## src/rtl/systolic_mac_pe.sv

```systemverilog
// Output-stationary signed MAC processing element for a 2-D systolic array, with drain shift chain.
// Latency: operand forwarding 1 cycle; accumulator/result updates 1 cycle after a firing beat.
// Backpressure: none; operands are consumed only when both valids are high, and drain/clear pre-empt accumulation.
module systolic_mac_pe #(
    parameter int DATA_WIDTH = 16,
    parameter int ACC_WIDTH  = 40,
    parameter int SATURATE   = 1,
    parameter int CNT_WIDTH  = 16
) (
    input  logic                  clk,
    input  logic                  reset,
    input  logic [DATA_WIDTH-1:0] a_in,
    input  logic                  a_vld_in,
    input  logic                  a_last_in,
    input  logic [DATA_WIDTH-1:0] b_in,
    input  logic                  b_vld_in,
    output logic [DATA_WIDTH-1:0] a_out,
    output logic                  a_vld_out,
    output logic                  a_last_out,
    output logic [DATA_WIDTH-1:0] b_out,
    output logic                  b_vld_out,
    input  logic                  clear_in,
    input  logic                  drain_en,
    input  logic [ACC_WIDTH-1:0]  drain_in,
    output logic [ACC_WIDTH-1:0]  drain_out,
    output logic                  result_valid,
    output logic                  busy,
    output logic [CNT_WIDTH-1:0]  term_cnt,
    output logic                  sat_flag,
    output logic                  err_mismatch
);

    localparam int PROD_WIDTH = 2 * DATA_WIDTH;

    localparam logic [1:0] S_IDLE  = 2'd0;
    localparam logic [1:0] S_ACCUM = 2'd1;
    localparam logic [1:0] S_DONE  = 2'd2;
    localparam logic [1:0] S_DRAIN = 2'd3;

    // Most positive / most negative accumulator values used when clamping.
    localparam logic [ACC_WIDTH-1:0] ACC_MAX = {1'b0, {(ACC_WIDTH-1){1'b1}}};
    localparam logic [ACC_WIDTH-1:0] ACC_MIN = {1'b1, {(ACC_WIDTH-1){1'b0}}};

    logic [1:0]                   state;
    logic [ACC_WIDTH-1:0]         acc;

    logic signed [PROD_WIDTH-1:0] a_ext;
    logic signed [PROD_WIDTH-1:0] b_ext;
    logic signed [PROD_WIDTH-1:0] prod_full;
    logic [ACC_WIDTH-1:0]         prod_ext;
    logic [ACC_WIDTH-1:0]         sum_raw;
    logic [ACC_WIDTH-1:0]         sum_clamped;
    logic [ACC_WIDTH-1:0]         sum_sel;
    logic                         sum_ovf;
    logic [CNT_WIDTH-1:0]         cnt_inc;
    logic                         fire;
    logic                         mismatch;

    // A beat only counts when both operands are present and no drain/clear owns the cycle.
    assign fire     = a_vld_in & b_vld_in & ~drain_en & ~clear_in;
    // Drain/clear exclusion is handled by the priority chain in the state block.
    assign mismatch = a_vld_in ^ b_vld_in;

    // Operands widened before the multiply so the product is exact at 2*DATA_WIDTH bits.
    assign a_ext     = PROD_WIDTH'($signed(a_in));
    assign b_ext     = PROD_WIDTH'($signed(b_in));
    assign prod_full = a_ext * b_ext;
    // Sign-extend the product into the accumulator domain; ACC_WIDTH >= PROD_WIDTH.
    assign prod_ext  = ACC_WIDTH'(prod_full);

    assign sum_raw = acc + prod_ext;
    // Two's-complement overflow: operands agree in sign but the result does not.
    assign sum_ovf = (acc[ACC_WIDTH-1] == prod_ext[ACC_WIDTH-1]) &&
                     (sum_raw[ACC_WIDTH-1] != acc[ACC_WIDTH-1]);
    // On overflow the direction is given by the (common) operand sign.
    assign sum_clamped = sum_ovf ? (acc[ACC_WIDTH-1] ? ACC_MIN : ACC_MAX) : sum_raw;
    assign sum_sel     = (SATURATE != 0) ? sum_clamped : sum_raw;

    // Term counter sticks at all-ones rather than wrapping back to a misleading small count.
    assign cnt_inc = (&term_cnt) ? term_cnt : term_cnt + CNT_WIDTH'(1);

    // Systolic operand forwarding: always one register stage, regardless of PE state.
    always_ff @(posedge clk) begin
        if (reset) begin
            a_out      <= '0;
            a_vld_out  <= 1'b0;
            a_last_out <= 1'b0;
            b_out      <= '0;
            b_vld_out  <= 1'b0;
        end else begin
            a_out      <= a_in;
            a_vld_out  <= a_vld_in;
            a_last_out <= a_last_in;
            b_out      <= b_in;
            b_vld_out  <= b_vld_in;
        end
    end

    // Accumulator, term counter, flags and FSM: reset > clear > drain > fire > mismatch.
    always_ff @(posedge clk) begin
        if (reset) begin
            state        <= S_IDLE;
            acc          <= '0;
            term_cnt     <= '0;
            sat_flag     <= 1'b0;
            err_mismatch <= 1'b0;
        end else if (clear_in) begin
            // Discards any partial sum, including one mid-accumulation.
            state        <= S_IDLE;
            acc          <= '0;
            term_cnt     <= '0;
            sat_flag     <= 1'b0;
            err_mismatch <= 1'b0;
        end else if (drain_en) begin
            // Row-wide shift: take the west neighbour's value; counter and flags keep describing the last product.
            state <= S_DRAIN;
            acc   <= drain_in;
        end else if (fire) begin
            if (state == S_ACCUM) begin
                acc      <= sum_sel;
                term_cnt <= cnt_inc;
                if (sum_ovf) begin
                    sat_flag <= 1'b1;
                end
            end else begin
                // First term of a new dot product cannot overflow since ACC_WIDTH >= 2*DATA_WIDTH.
                acc      <= prod_ext;
                term_cnt <= CNT_WIDTH'(1);
                sat_flag <= 1'b0;
            end
            state <= a_last_in ? S_DONE : S_ACCUM;
        end else if (mismatch) begin
            // Half a beat arrived: flag it, but leave accumulation and state untouched.
            err_mismatch <= 1'b1;
        end
    end

    assign drain_out    = acc;
    assign result_valid = (state == S_DONE);
    assign busy         = (state == S_ACCUM);

endmodule
```

## config.mk

```make
export PLATFORM = ihp-sg13g2
export DESIGN_NAME = systolic_mac_pe
export DESIGN_NICKNAME = d
export VERILOG_FILES = /design/src/rtl/systolic_mac_pe.sv
export SDC_FILE = /design/constraint.sdc
export NUM_CORES = 1
export LEC_CHECK = 0
export BUFFER_PORTS_ARGS = -buffer_cell sg13g2_buf_4
export CAP_MARGIN = 5
export CORE_MARGIN = 17
export CORE_UTILIZATION = 59
export DETAILED_ROUTE_END_ITERATION = 10
export PLACE_DENSITY_LB_ADDON = 0.08
export SLEW_MARGIN = 20
export SYNTH_ARGS = -nofsm -noshare
export SYNTH_HDL_FRONTEND = slang
export SYNTH_SLANG_ARGS = --single-unit
```

## constraint.sdc

```tcl
create_clock -name clk -period 6.3 [get_ports clk]
set_input_delay 0.315 -clock clk [delete_from_list [all_inputs] [get_ports clk]]
set_output_delay 0.315 -clock clk [all_outputs]
set_load 0.01 [all_outputs]
```

Yosys cells after proc, flatten, opt, wreduce, memory -nomap -nowiden
Cells that the tools add are included.
{ "classes": {"addsub": 2, "n_mul": 1, "n_div": 0, "n_lt_le_gt_ge": 0, "n_eq_ne": 6, "shift": 0, "mux": 12, "bitwise_logic": 7, "n_reduce_logical": 7} }
{ "ops": {"columns": ["operator", "count"], "rows": [
  ["$mux W40", 5],
  ["$add A40 B40 Y40", 1],
  ["$mul A16 B16 Y32", 1],
  ["$mux W16", 2],
  ["$add A16 B1 Y16 const B", 1],
  ["$reduce_and A16 Y1", 1],
  ["$reduce_and A3 Y1", 3],
  ["$mux W2", 3],
  ["$and A1 B1 Y1", 3],
  ["$not A1 Y1", 3],
  ["$eq A2 B1 Y1 const B", 1],
  ["$eq A2 B2 Y1 const B", 1],
  ["$mux W1", 2],
  ["$ne A2 B1 Y1 const B", 1],
  ["$ne A2 B2 Y1 const B", 1],
  ["$reduce_bool A2 Y1", 1],
  ["$reduce_or A2 Y1", 1],
  ["$eq A1 B1 Y1", 1],
  ["$logic_and A1 B1 Y1", 1],
  ["$ne A1 B1 Y1", 1],
  ["$xor A1 B1 Y1", 1]
]} }
{ "word_totals": {"ff_bits": 95, "latchBits": 0, "ram_bits": 0, "rom_bits": 0, "memories": 0} }

Depth between registers and ports, before layout
Gate-level depths: netlist (run 1).
{ "depth": {"ltp_word": 8, "ltp_mapped": 50, "mapped_depth_nobuf": 34} }

Worst setup path after synthesis (run 1)
OpenSTA, ideal clock, no wires.
{ "synth_path": {"path_type": "input port to flip-flop", "from": "in a_in[1]", "to": "reg acc[4] (netlist: drain_out[4])", "arrival_ps": 5175, "required_ps": 6176, "slack_ps": 1001, "cell_stages": 48, "path_buffers": 14, "path_cell_list": "buf_8 buf_8 buf_8 buf_4 nand4_1 a21oi_2 nand2_1 mux2_1 xnor2_1 xnor2_1 o21ai_1 o21ai_1 or2_1 buf_2 a21oi_2 a22oi_1 buf_2 a21o_2 [12 not listed] nor3_1 o21ai_1 a21o_1 buf_2 a221oi_1 or4_1 a21o_2 buf_8 nand3b_1 buf_4 nand3_1 buf_8 buf_16 o21ai_1 a221oi_1 nor3_2 a21oi_2 nor2_1"} }
{ "synth_via": {"elab_chain_cells": 8, "elab_cells_between_ends": 9, "classes_between": "add/sub: 1; mul: 1; eq/ne: 2; mux: 4; reduce/logical: 1"} }
{ "synth_lines": {"columns": ["item", "line_no", "source"], "rows": [
  ["from (decl)", "12", "input logic [DATA_WIDTH-1:0] a_in,"],
  ["$mul A16 B16 Y32 (*)", "67", "assign prod_full = a_ext * b_ext;"],
  ["$add A40 B40 Y40", "71", "assign sum_raw = acc + prod_ext;"],
  ["$ne A1 B1 Y1", "74", "(sum_raw[ACC_WIDTH-1] != acc[ACC_WIDTH-1]);"],
  ["$logic_and A1 B1 Y1", "73", "assign sum_ovf = (acc[ACC_WIDTH-1] == prod_ext[ACC_WIDTH-1]) &&"],
  ["$mux W40", "76", "assign sum_clamped = sum_ovf ? (acc[ACC_WIDTH-1] ? ACC_MIN : ACC_MAX) : sum_raw;"],
  ["$mux W40 (*)", "119", "if (state == S_ACCUM) begin"],
  ["$mux W40 (*)", "118", "end else if (fire) begin"],
  ["$mux W40 (*)", "114", "end else if (drain_en) begin"],
  ["to (signal assigned)", "117", "acc <= drain_in;"],
  ["to (signal assigned)", "120", "acc <= sum_sel;"],
  ["to (signal assigned)", "127", "acc <= prod_ext;"],
  ["to (decl)", "45", "logic [ACC_WIDTH-1:0] acc;"]
]} }
Mark *: on every way between the ends. The rest lies on a longest branch, timed or not. The select of a mux whose other input is x is not followed.
A chain may end at the register's enable or synchronous reset.

Worst setup path after layout (run 1)
{ "layout_path": {"from": "in a_in[1]", "to": "reg acc[18] (netlist: drain_out[18])"} }
Same word-level chain as after synthesis.

==> results of run 1 <==
## routing by layer
metal	part of all wire, %	global-route usage, %	up-vias	wire [µm]
Metal5	0.13	0.02324	-	117
Metal4	7.5	0.7482	15	6958
Metal3	42	20.41	1101	39090
Metal2	50	34.14	11050	46500
Metal1	-	-	12310	-
## layout by cell type, fill, tap and decap left out, drive strengths merged, types with 77 or more instances in the layout
| master | n |
|---|---|
| inv | 137 |
| nand3 | 105 |
| and2 | 106 |
| nand2b | 77 |
| nand2 | 468 |
| buf | 506 |
| a221oi | 82 |
| a22oi | 90 |
| nor2 | 320 |
| tiehi | 95 |
| a21o | 96 |
| xor2 | 144 |
| nor3 | 93 |
| a21oi | 248 |
| xnor2 | 435 |
| dfrbpq | 95 |
| o21ai | 330 |
## layout make-up
type                       count  area (µm²)
tie                           95       689.5
sequential                    95        4654
clock inverter                 1       5.443
timing repair buffer         489        4910
clock buffer                  17       749.3
multi-input combinational   2952       30710
fill                        3824       24780
inverter                     136       747.5
## sequential cells by signal (all words and copies together), names as in the netlist
register      flops
sat_flag          1
b_vld_out         1
a_last_out        1
term_cnt         16
b_out            16
drain_out        40
state             2
a_vld_out         1
err_mismatch      1
a_out            16
## stage by stage
stage          instances  hold slack, ns  worst slack [ns]
6_report            3785          0.1797            0.3955
5_1_grt             3785          0.1409          -0.06209
3_3_place_gp        3717          0.2758           0.07333
3_5_place_dp        3717          0.2759           -0.1896
2_1_floorplan       3654          0.2869             1.001
4_1_cts             3735          0.1389            0.1223
## kinds of logic after synthesis
kind of cell,Yosys count
simple gates,1500
compound gates,846
xor+xnor,579
buf+inv,512
flops,95
mux,27
other cells,1
## worst max path at each step
stage                     depth (start not counted)  slack, ns                          to
final                                            40       0.40  drain_out[18]$_SDFFE_PP0P_
after global routing                             41      -0.06  drain_out[13]$_SDFFE_PP0P_
after CTS                                        39       0.12  drain_out[24]$_SDFFE_PP0P_
after detailed placement                         39      -0.19  drain_out[25]$_SDFFE_PP0P_
after global placement                           39       0.07  drain_out[18]$_SDFFE_PP0P_
after floorplan                                  48       1.00   drain_out[4]$_SDFFE_PP0P_
## repair_timing
| item | CTS | global route |
|---|---|---|
| setup buffers | 0 | 50 |
| setup endpoints to repair | 0 | 40 |
| gates resized for setup | 0 | 22 |
==> impl_metrics.yaml, run 1 <==
timing:
  period_needed_ns: 5.904
  tightest_slew_ns: 0.3945
  drv_fanout: 1
  finalClockSkew_ns: 0.006488
  setup_viol: 0
  fmax_mhz: 169.4
  slew_headroom_pct: 84.27
  finalCritPeriodShare_pct: 93.72
  final_max_slew_viol_count: 0
  tns_ns: 0
  hold_violations: 0
worst_setup_path:
  cpPeakStageDelay_ns: 0.30
  end_kind: "flop"
  crit_family: "compound AO/OA/AOI/OAI gates"
  startpoint_type: "input port"
  timing.reg2reg.setup_slack_ns: 1.14
  critPathMostFrequentCell: "o21ai_1"
  cp_slowest_cell: "a221oi_1"
  r2r-start: "drain_out[1]$_SDFFE_PP0P_"
  setup.worst_path.start: "a_in[1]"
  path_class: "in -> reg"
  crit_required_ns: 6.48
  timing.rr.end: "drain_out[18]$_SDFFE_PP0P_"
  r2r_cells: 36
  crit_fanout: 8
  arrival_ns: 6.09
  worst-path-buf-inv: 6
synthesis:
  synthSimpleGateAreaFrac_pct: 32.10
  synthMuxAreaShare_pct: 1.210
  yosys_warnings: 1
  netlist.area_leader.share_pct: 15.59
  ys_top_cells_by_area: "xnor2_1, dfrbpq_1, nand2_1"
  synth_comb_area_leader: "simple AND/OR/NAND/NOR gates"
  syn_area_um2: 40500
  yosysMostFrequentCell: "nand2_1"
  synth_common_cells: "nand2_1, xnor2_1, o21ai_1, nor2_1, a21oi_1"
  ys_types: 42
  postSynthCellCount: 3560
  seq_area_frac_synth_pct: 11.49
  avgSynthCellArea_um2: 11.38
  synth_area_leader_cell: "xnor2_1"
  synth-seq-cells: 95
  synth_compound_area_share_pct: 21.67
  ys.flop_type: "dfrbpq_1"
  synth-xor-area-share_pct: 20.76
floorplan:
  rows: 68
  io_pins: 174
  die_h_um: 296.0
  dieArea_um2: 87610
  start_util_pct: 60.22
  coreArea_um2: 67240
  nWellTaps: 0
  fp.dieW_um: 296.0
global_routing:
  grt_pass1_wl_um: 146100
  grt_max_degree: 17
  grt_pass1_vias: 22920
  overflow: 0
  grt_usage_pct: 13.45
  antenna_found_initial: 0
run_status:
  violations: "fanout limit"
  status: "finished with violations"
cells_and_area:
  fin_nets: 3865
  n_antenna_cell: 0
  final_layout_size_suffix_gt1_share_pct: 8.428
  fin_area_um2: 42460
  area_growth_pct: 4.852
  post-route-util_pct: 63.15
cts:
  path_clk_slew_ns: 0.03
  tritoncts: "built"
  cts_sinks: 95
  h-tree-depth: 4
  clk_path_buf_depth: 2
  ctsHoldBuffers: 0
  clk_latency_ns: 0.31
  cts_made_buffers: 17
  cts_root_buf: "buf_8"
drt:
  totalWireLength_um: 92660
  routed_via_density: 6.467
  dr.pass1.iters: 5
  routedWlPerCell_um: 24.48
  drc: 0
  num_vias: 24480
  drt_iter0_drc: 2078
  ant_nets: 0
worst_hold_path:
  whs_endpoint: "a_vld_out$_SDFF_PP0_"
  hold_depth: 2
  worstHoldStart: "a_vld_in"
  hp-class: "in -> reg"
placed_design:
  gp_congestion: 0.5473
  place_area_um2: 41250
  io_buffers: 173
  hpwlAfterDp_um: 78300
run:
  max-cap-violations: 0
Power of run 1 is not shown: default switching activity piles up to over one toggle a cycle in this logic, so the estimate is an artifact.
==> run 2, diff against run 1 <==
--- a/config.mk
+++ b/config.mk
@@ -5,6 +5,7 @@
 export SDC_FILE = /design/constraint.sdc
 export NUM_CORES = 1
 export LEC_CHECK = 0
+export ABC_AREA = 1
 export BUFFER_PORTS_ARGS = -buffer_cell sg13g2_buf_4
 export CAP_MARGIN = 5
 export CORE_MARGIN = 17
==> run 2 against run 1 <==
  * The run still ends with fanout limit unresolved
  * Final area shrank 15%
  * Register-to-register slack gained 0.49 ns
  * Die area shrank 15%
  * Worst setup slack gained 0.18 ns
  * Global-route usage shrank 1.6 points
  * Core utilization grew 1.8 points
  * Cell count shrank 13%
  * Count of clock-buffer cells in the layout is the same
  * Flip-flop and latch count is the same
  * Critical path type unchanged
  * Critical endpoint is now drain_out[10]$_SDFFE_PP0P_
  * Highest routed layer unchanged
==> impl_metrics.yaml, run 2 <==
worst_setup_path:
  path_class: "in -> reg"
  startpoint_type: "input port"
  cpPeakStageDelay_ns: 0.23
  crit_fanout: 8
  critPathMostFrequentCell: "nand2_2"
  crit_required_ns: 6.48
  end_kind: "flop"
  cp_slowest_cell: "nand3_1"
  arrival_ns: 5.90
cells_and_area:
  final_cell_count_no_fill: 3287
  final_layout_size_suffix_gt1_share_pct: 15.33
  final_common_cell: "nand2_1"
  largest_reg_flops: 40
  post-route-util_pct: 64.94
  n_antenna_cell: 0
  area_growth_pct: 7.690
  most-common-layout-cells: "nand2_1, xnor2_1, inv_1"
  fin_nets: 3367
timing:
  finalCritPeriodShare_pct: 90.87
  finalClockSkew_ns: 0.01234
  hold_violations: 0
  final_max_slew_viol_count: 0
  tightest_slew_ns: 0.5279
  slew_headroom_pct: 78.95
  tns_ns: 0
  setup_viol: 0
  rsz0062_at_grt: "false"
  fmax_mhz: 174.7
  drv_fanout: 1
  period_needed_ns: 5.725
  fin_ws_ns: 0.5752
floorplan:
  coreArea_um2: 55800
  die_h_um: 272.8
  nWellTaps: 0
  rows: 62
  dieArea_um2: 74420
  io_pins: 174
  fp.dieW_um: 272.8
  start_util_pct: 60.30
cts:
  path_clk_slew_ns: 0.03
  cts_root_buf: "buf_8"
  tritoncts: "built"
  cts_made_buffers: 17
  cts_sinks: 95
  h-tree-depth: 4
  ctsHoldBuffers: 0
  clk_latency_ns: 0.31
  clk_path_buf_depth: 2
synthesis:
  syn_area_um2: 33650
  ys_types: 39
  postSynthCellCount: 3014
  seq_area_frac_synth_pct: 13.83
  synth-seq-cells: 95
  ys.flop_type: "dfrbpq_1"
  synth_common_cells: "nand2_1, xnor2_1, inv_1, nor2_1, xor2_1"
  ys_top_cells_by_area: "dfrbpq_1, xnor2_1, nand2_1"
  netlist.area_leader.share_pct: 13.83
  synth_area_leader_cell: "dfrbpq_1"
  yosysMostFrequentCell: "nand2_1"
  avgSynthCellArea_um2: 11.16
  yosys_warnings: 1
run_status:
  violations: "fanout limit"
  status: "finished with violations"
placed_design:
  place_ws_ns: 0.2436
  gp_congestion: 0.4951
  placed_cells: 3267
  io_buffers: 173
  hpwlAfterDp_um: 57770
drt:
  ant_nets: 0
  drt-metal2-wl_um: 36500
  totalWireLength_um: 67440
  routed_via_density: 5.548
  num_vias: 18240
  routedWlPerCell_um: 20.52
  wl_metal4_um: 3792
  metal3_length_um: 27120
  drc: 0
  drt_iter0_drc: 1086
  dr.pass1.iters: 5
global_routing:
  grt_pass1_vias: 17850
  antenna_found_initial: 0
  overflow: 0
  grt_usage_pct: 11.87
  grt_pass1_wl_um: 108800
  grt_max_degree: 17
worst_hold_path:
  hp-class: "in -> reg"
run:
  max-cap-violations: 0
-- run 2: cell families (layout without fill, tap and decap cells) --
kind of cell / after synthesis / in the layout / share of synthesized area (%)
and+or+nand+nor: 1512 / 1512 / 38.33
xor gates and xnor gates: 546 / 546 / 23.56
buffers and inverters: 443 / 622 / 11.84
AOI/OAI and AO/OA: 417 / 417 / 12.43
DFF: 95 / 95 / 13.83
other: 1 / 95 / 0.02157
-- run 2: worst paths after layout --
path                             startpoint                    endpoint  slack, ns  cells after the start
hold / removal                     a_vld_in        a_vld_out$_SDFF_PP0_       0.17                      2
hold reg to reg   err_mismatch$_SDFFE_PP0P_   err_mismatch$_SDFFE_PP0P_       0.32                      2
setup / recovery                    b_in[2]  drain_out[10]$_SDFFE_PP0P_       0.58                     61
setup reg to reg  drain_out[0]$_SDFFE_PP0P_  drain_out[10]$_SDFFE_PP0P_       1.63                     55
-- run 2: per-layer routing --
layer / up-vias / track usage (%) / share of wire, %
Metal5: - / 0 / 0.040
Metal4: 4 / 0.6791 / 5.6
Metal3: 493 / 17.60 / 40
Metal2: 7922 / 30.57 / 54
Metal1: 9817 / - / -
-- run 2: final cells by class --
| type | instances | area, µm² |
|---|---|---|
| clock buffer | 17 | 749.3 |
| clock inverter | 1 | 5.443 |
| fill | 3171 | 19560 |
| inverter | 311 | 1738 |
| multi-input combinational | 2475 | 25010 |
| sequential | 95 | 4654 |
| tie | 95 | 689.5 |
| timing repair buffer | 293 | 3389 |
-- run 2: critical path: cells and delay by family --
| kind | cells | cell delay, ns |
|---|---|---|
| AND/OR/NAND/NOR | 48 | 3.69 |
| buffers and inverters | 8 | 1.25 |
| XOR/XNOR | 3 | 0.49 |
| AO/OA/AOI/OAI | 2 | 0.19 |
-- run 2: repair_timing --
action,CTS,global route
endpoints found under the setup margin,0,18
resized for setup,0,2
setup buffers,0,2
hold endpoints to repair,0,0
-- run 2: through the flow --
step,hold slack [ns],cell area (µm²)
global placement,0.2900,35460
floorplan,0.2869,34330
finish,0.1722,36230
detailed placement,0.3092,35460
global route,0.1278,36230
CTS,0.1272,36210
Power of run 2 is left out for the same reason.
==> run 3, diff against run 2 <==
--- a/config.mk
+++ b/config.mk
@@ -10,8 +10,10 @@
 export CAP_MARGIN = 5
 export CORE_MARGIN = 17
 export CORE_UTILIZATION = 59
+export CTS_CLUSTER_DIAMETER = 120
 export DETAILED_ROUTE_END_ITERATION = 10
 export PLACE_DENSITY_LB_ADDON = 0.08
+export REMOVE_ABC_BUFFERS = 1
 export SLEW_MARGIN = 20
 export SYNTH_ARGS = -nofsm -noshare
 export SYNTH_HDL_FRONTEND = slang
==> run 3 against run 2 <==
  * The run still ends with fanout limit unresolved
  * Worst hold slack worse by 0.017 ns
  * Die area did not move
  * Clock skew increased by 0.0050 ns
  * Largest cell class unchanged
  * Non-clock buffer count is 11 higher
  * Via count rose by 1.5%
  * First-iteration DRC count fell by 2.7%
  * Critical path type unchanged
  * Cell count grew 0.33%
  * Sequential share of layout area about the same
  * Flip-flop and latch count unchanged
  * Fmax decreased by 0.25%
  * Final area increased by 0.24%
==> impl_metrics.yaml, run 3 (synthesis gave the netlist of run 2 again) <==
timing:
  final_max_slew_viol_count: 0
  finalClockSkew_ns: 0.01735
  slew_headroom_pct: 78.69
  tns_ns: 0
  period_needed_ns: 5.739
  drv_fanout: 1
  tightest_slew_ns: 0.5344
  hold_violations: 0
  finalCritPeriodShare_pct: 91.10
  rsz0062_at_grt: "false"
  fmax_mhz: 174.2
  setup_viol: 0
cells_and_area:
  final_cell_count_no_fill: 3298
  area_growth_pct: 7.949
  n_antenna_cell: 0
  largest_reg_flops: 40
  fin_area_um2: 36320
  multi_input_area_um2: 25000
  regArea_um2: 4654
  final_common_cell: "nand2_1"
  final_layout_size_suffix_gt1_share_pct: 15.37
  most-common-layout-cells: "nand2_1, xnor2_1, inv_1"
  fillers: 3135
  post-route-util_pct: 65.10
  fin_nets: 3378
global_routing:
  grt_usage_pct: 12.05
  grt_pass1_wl_um: 109800
  antenna_found_initial: 0
  overflow: 0
  grt_pass1_vias: 18150
  grt_max_degree: 17
worst_hold_path:
  hp-class: "in -> reg"
run_status:
  status: "finished with violations"
  violations: "fanout limit"
drt:
  ant_nets: 0
  totalWireLength_um: 69220
  routed_via_density: 5.614
  drt_iter0_drc: 1057
  drc: 0
  num_vias: 18510
  dr.pass1.iters: 5
  routedWlPerCell_um: 20.99
floorplan:
  die_h_um: 272.8
  io_pins: 174
  rows: 62
  nWellTaps: 0
  fp.dieW_um: 272.8
  start_util_pct: 60.30
  dieArea_um2: 74420
  coreArea_um2: 55800
worst_setup_path:
  end_kind: "flop"
  arrival_ns: 5.91
  path_class: "in -> reg"
  crit_fanout: 8
  cpPeakStageDelay_ns: 0.20
  cp_slowest_cell: "buf_1"
  critPathMostFrequentCell: "nand2_2"
  crit_required_ns: 6.48
  startpoint_type: "input port"
cts:
  h-tree-depth: 4
  clk_latency_ns: 0.31
  cts_sinks: 95
  cts_root_buf: "buf_8"
  cts_made_buffers: 17
  tritoncts: "built"
  clk_path_buf_depth: 2
  path_clk_slew_ns: 0.03
placed_design:
  gp_congestion: 0.5249
  hpwlAfterDp_um: 59400
  io_buffers: 173
  placed_cells: 3272
  place_area_um2: 35500
run:
  max-cap-violations: 0
-- run 3: cell types whose count changed in the layout (fill, tap and decap cells not counted) --
cell      delta
buf_1        +7
nand2b_1     +1
nand2b_2     -1
buf_2        +3
buf_4        +1
-- run 3: worst paths after layout --
kind	from	end	slack (ns)	depth (start not counted)
worst max-delay path	a_in[1]	drain_out[25]$_SDFFE_PP0P_	0.56	63
worst min-delay path	reset	b_vld_out$_SDFF_PP0_	0.15	2
worst max register to register	drain_out[0]$_SDFFE_PP0P_	drain_out[25]$_SDFFE_PP0P_	1.50	55
worst min register to register	err_mismatch$_SDFFE_PP0P_	err_mismatch$_SDFFE_PP0P_	0.30	2
-- run 3: repair_timing --
action | CTS | global route
setup endpoints to repair | 0 | 21
gates resized for setup | 0 | 1
setup buffers | 0 | 8
hold buffers | 0 | 0
-- run 3: critical path, delay by kind of cell --
family / cells / cell delay, ns
buffers and inverters: 10 / 1.19
XOR/XNOR: 3 / 0.46
AO/OA/AOI/OAI: 3 / 0.25
AND/OR/NAND/NOR: 47 / 3.74
-- run 3: per-layer routing --
metal / track usage [%] / vias up / share of wire, % / wire length [µm]
Metal1: - / 9838 / - / -
Metal2: 29.32 / 8129 / 51 / 35220
Metal3: 19.54 / 543 / 44 / 30510
Metal4: 0.2878 / 4 / 5.0 / 3492
Metal5: 0 / - / 0.0058 / 4
-- run 3: metrics by stage --
step | setup WS, ns | hold WS [ns]
final | 0.5609 | 0.1548
after global placement | 0.5590 | 0.2882
after global routing | 0.01220 | 0.09923
after detailed placement | 0.2535 | 0.2904
after floorplan | 1.063 | 0.2869
after CTS | 0.5413 | 0.1158
-- run 3: area by class of cell --
type                       instances  area share (%)
clock buffer                      17           2.063
clock inverter                     1         0.01499
inverter                         311           4.786
multi-input combinational       2475           68.84
sequential                        95           12.81
tie                               95           1.898
timing repair buffer             304           9.586
Power of run 3 is left out for the same reason.
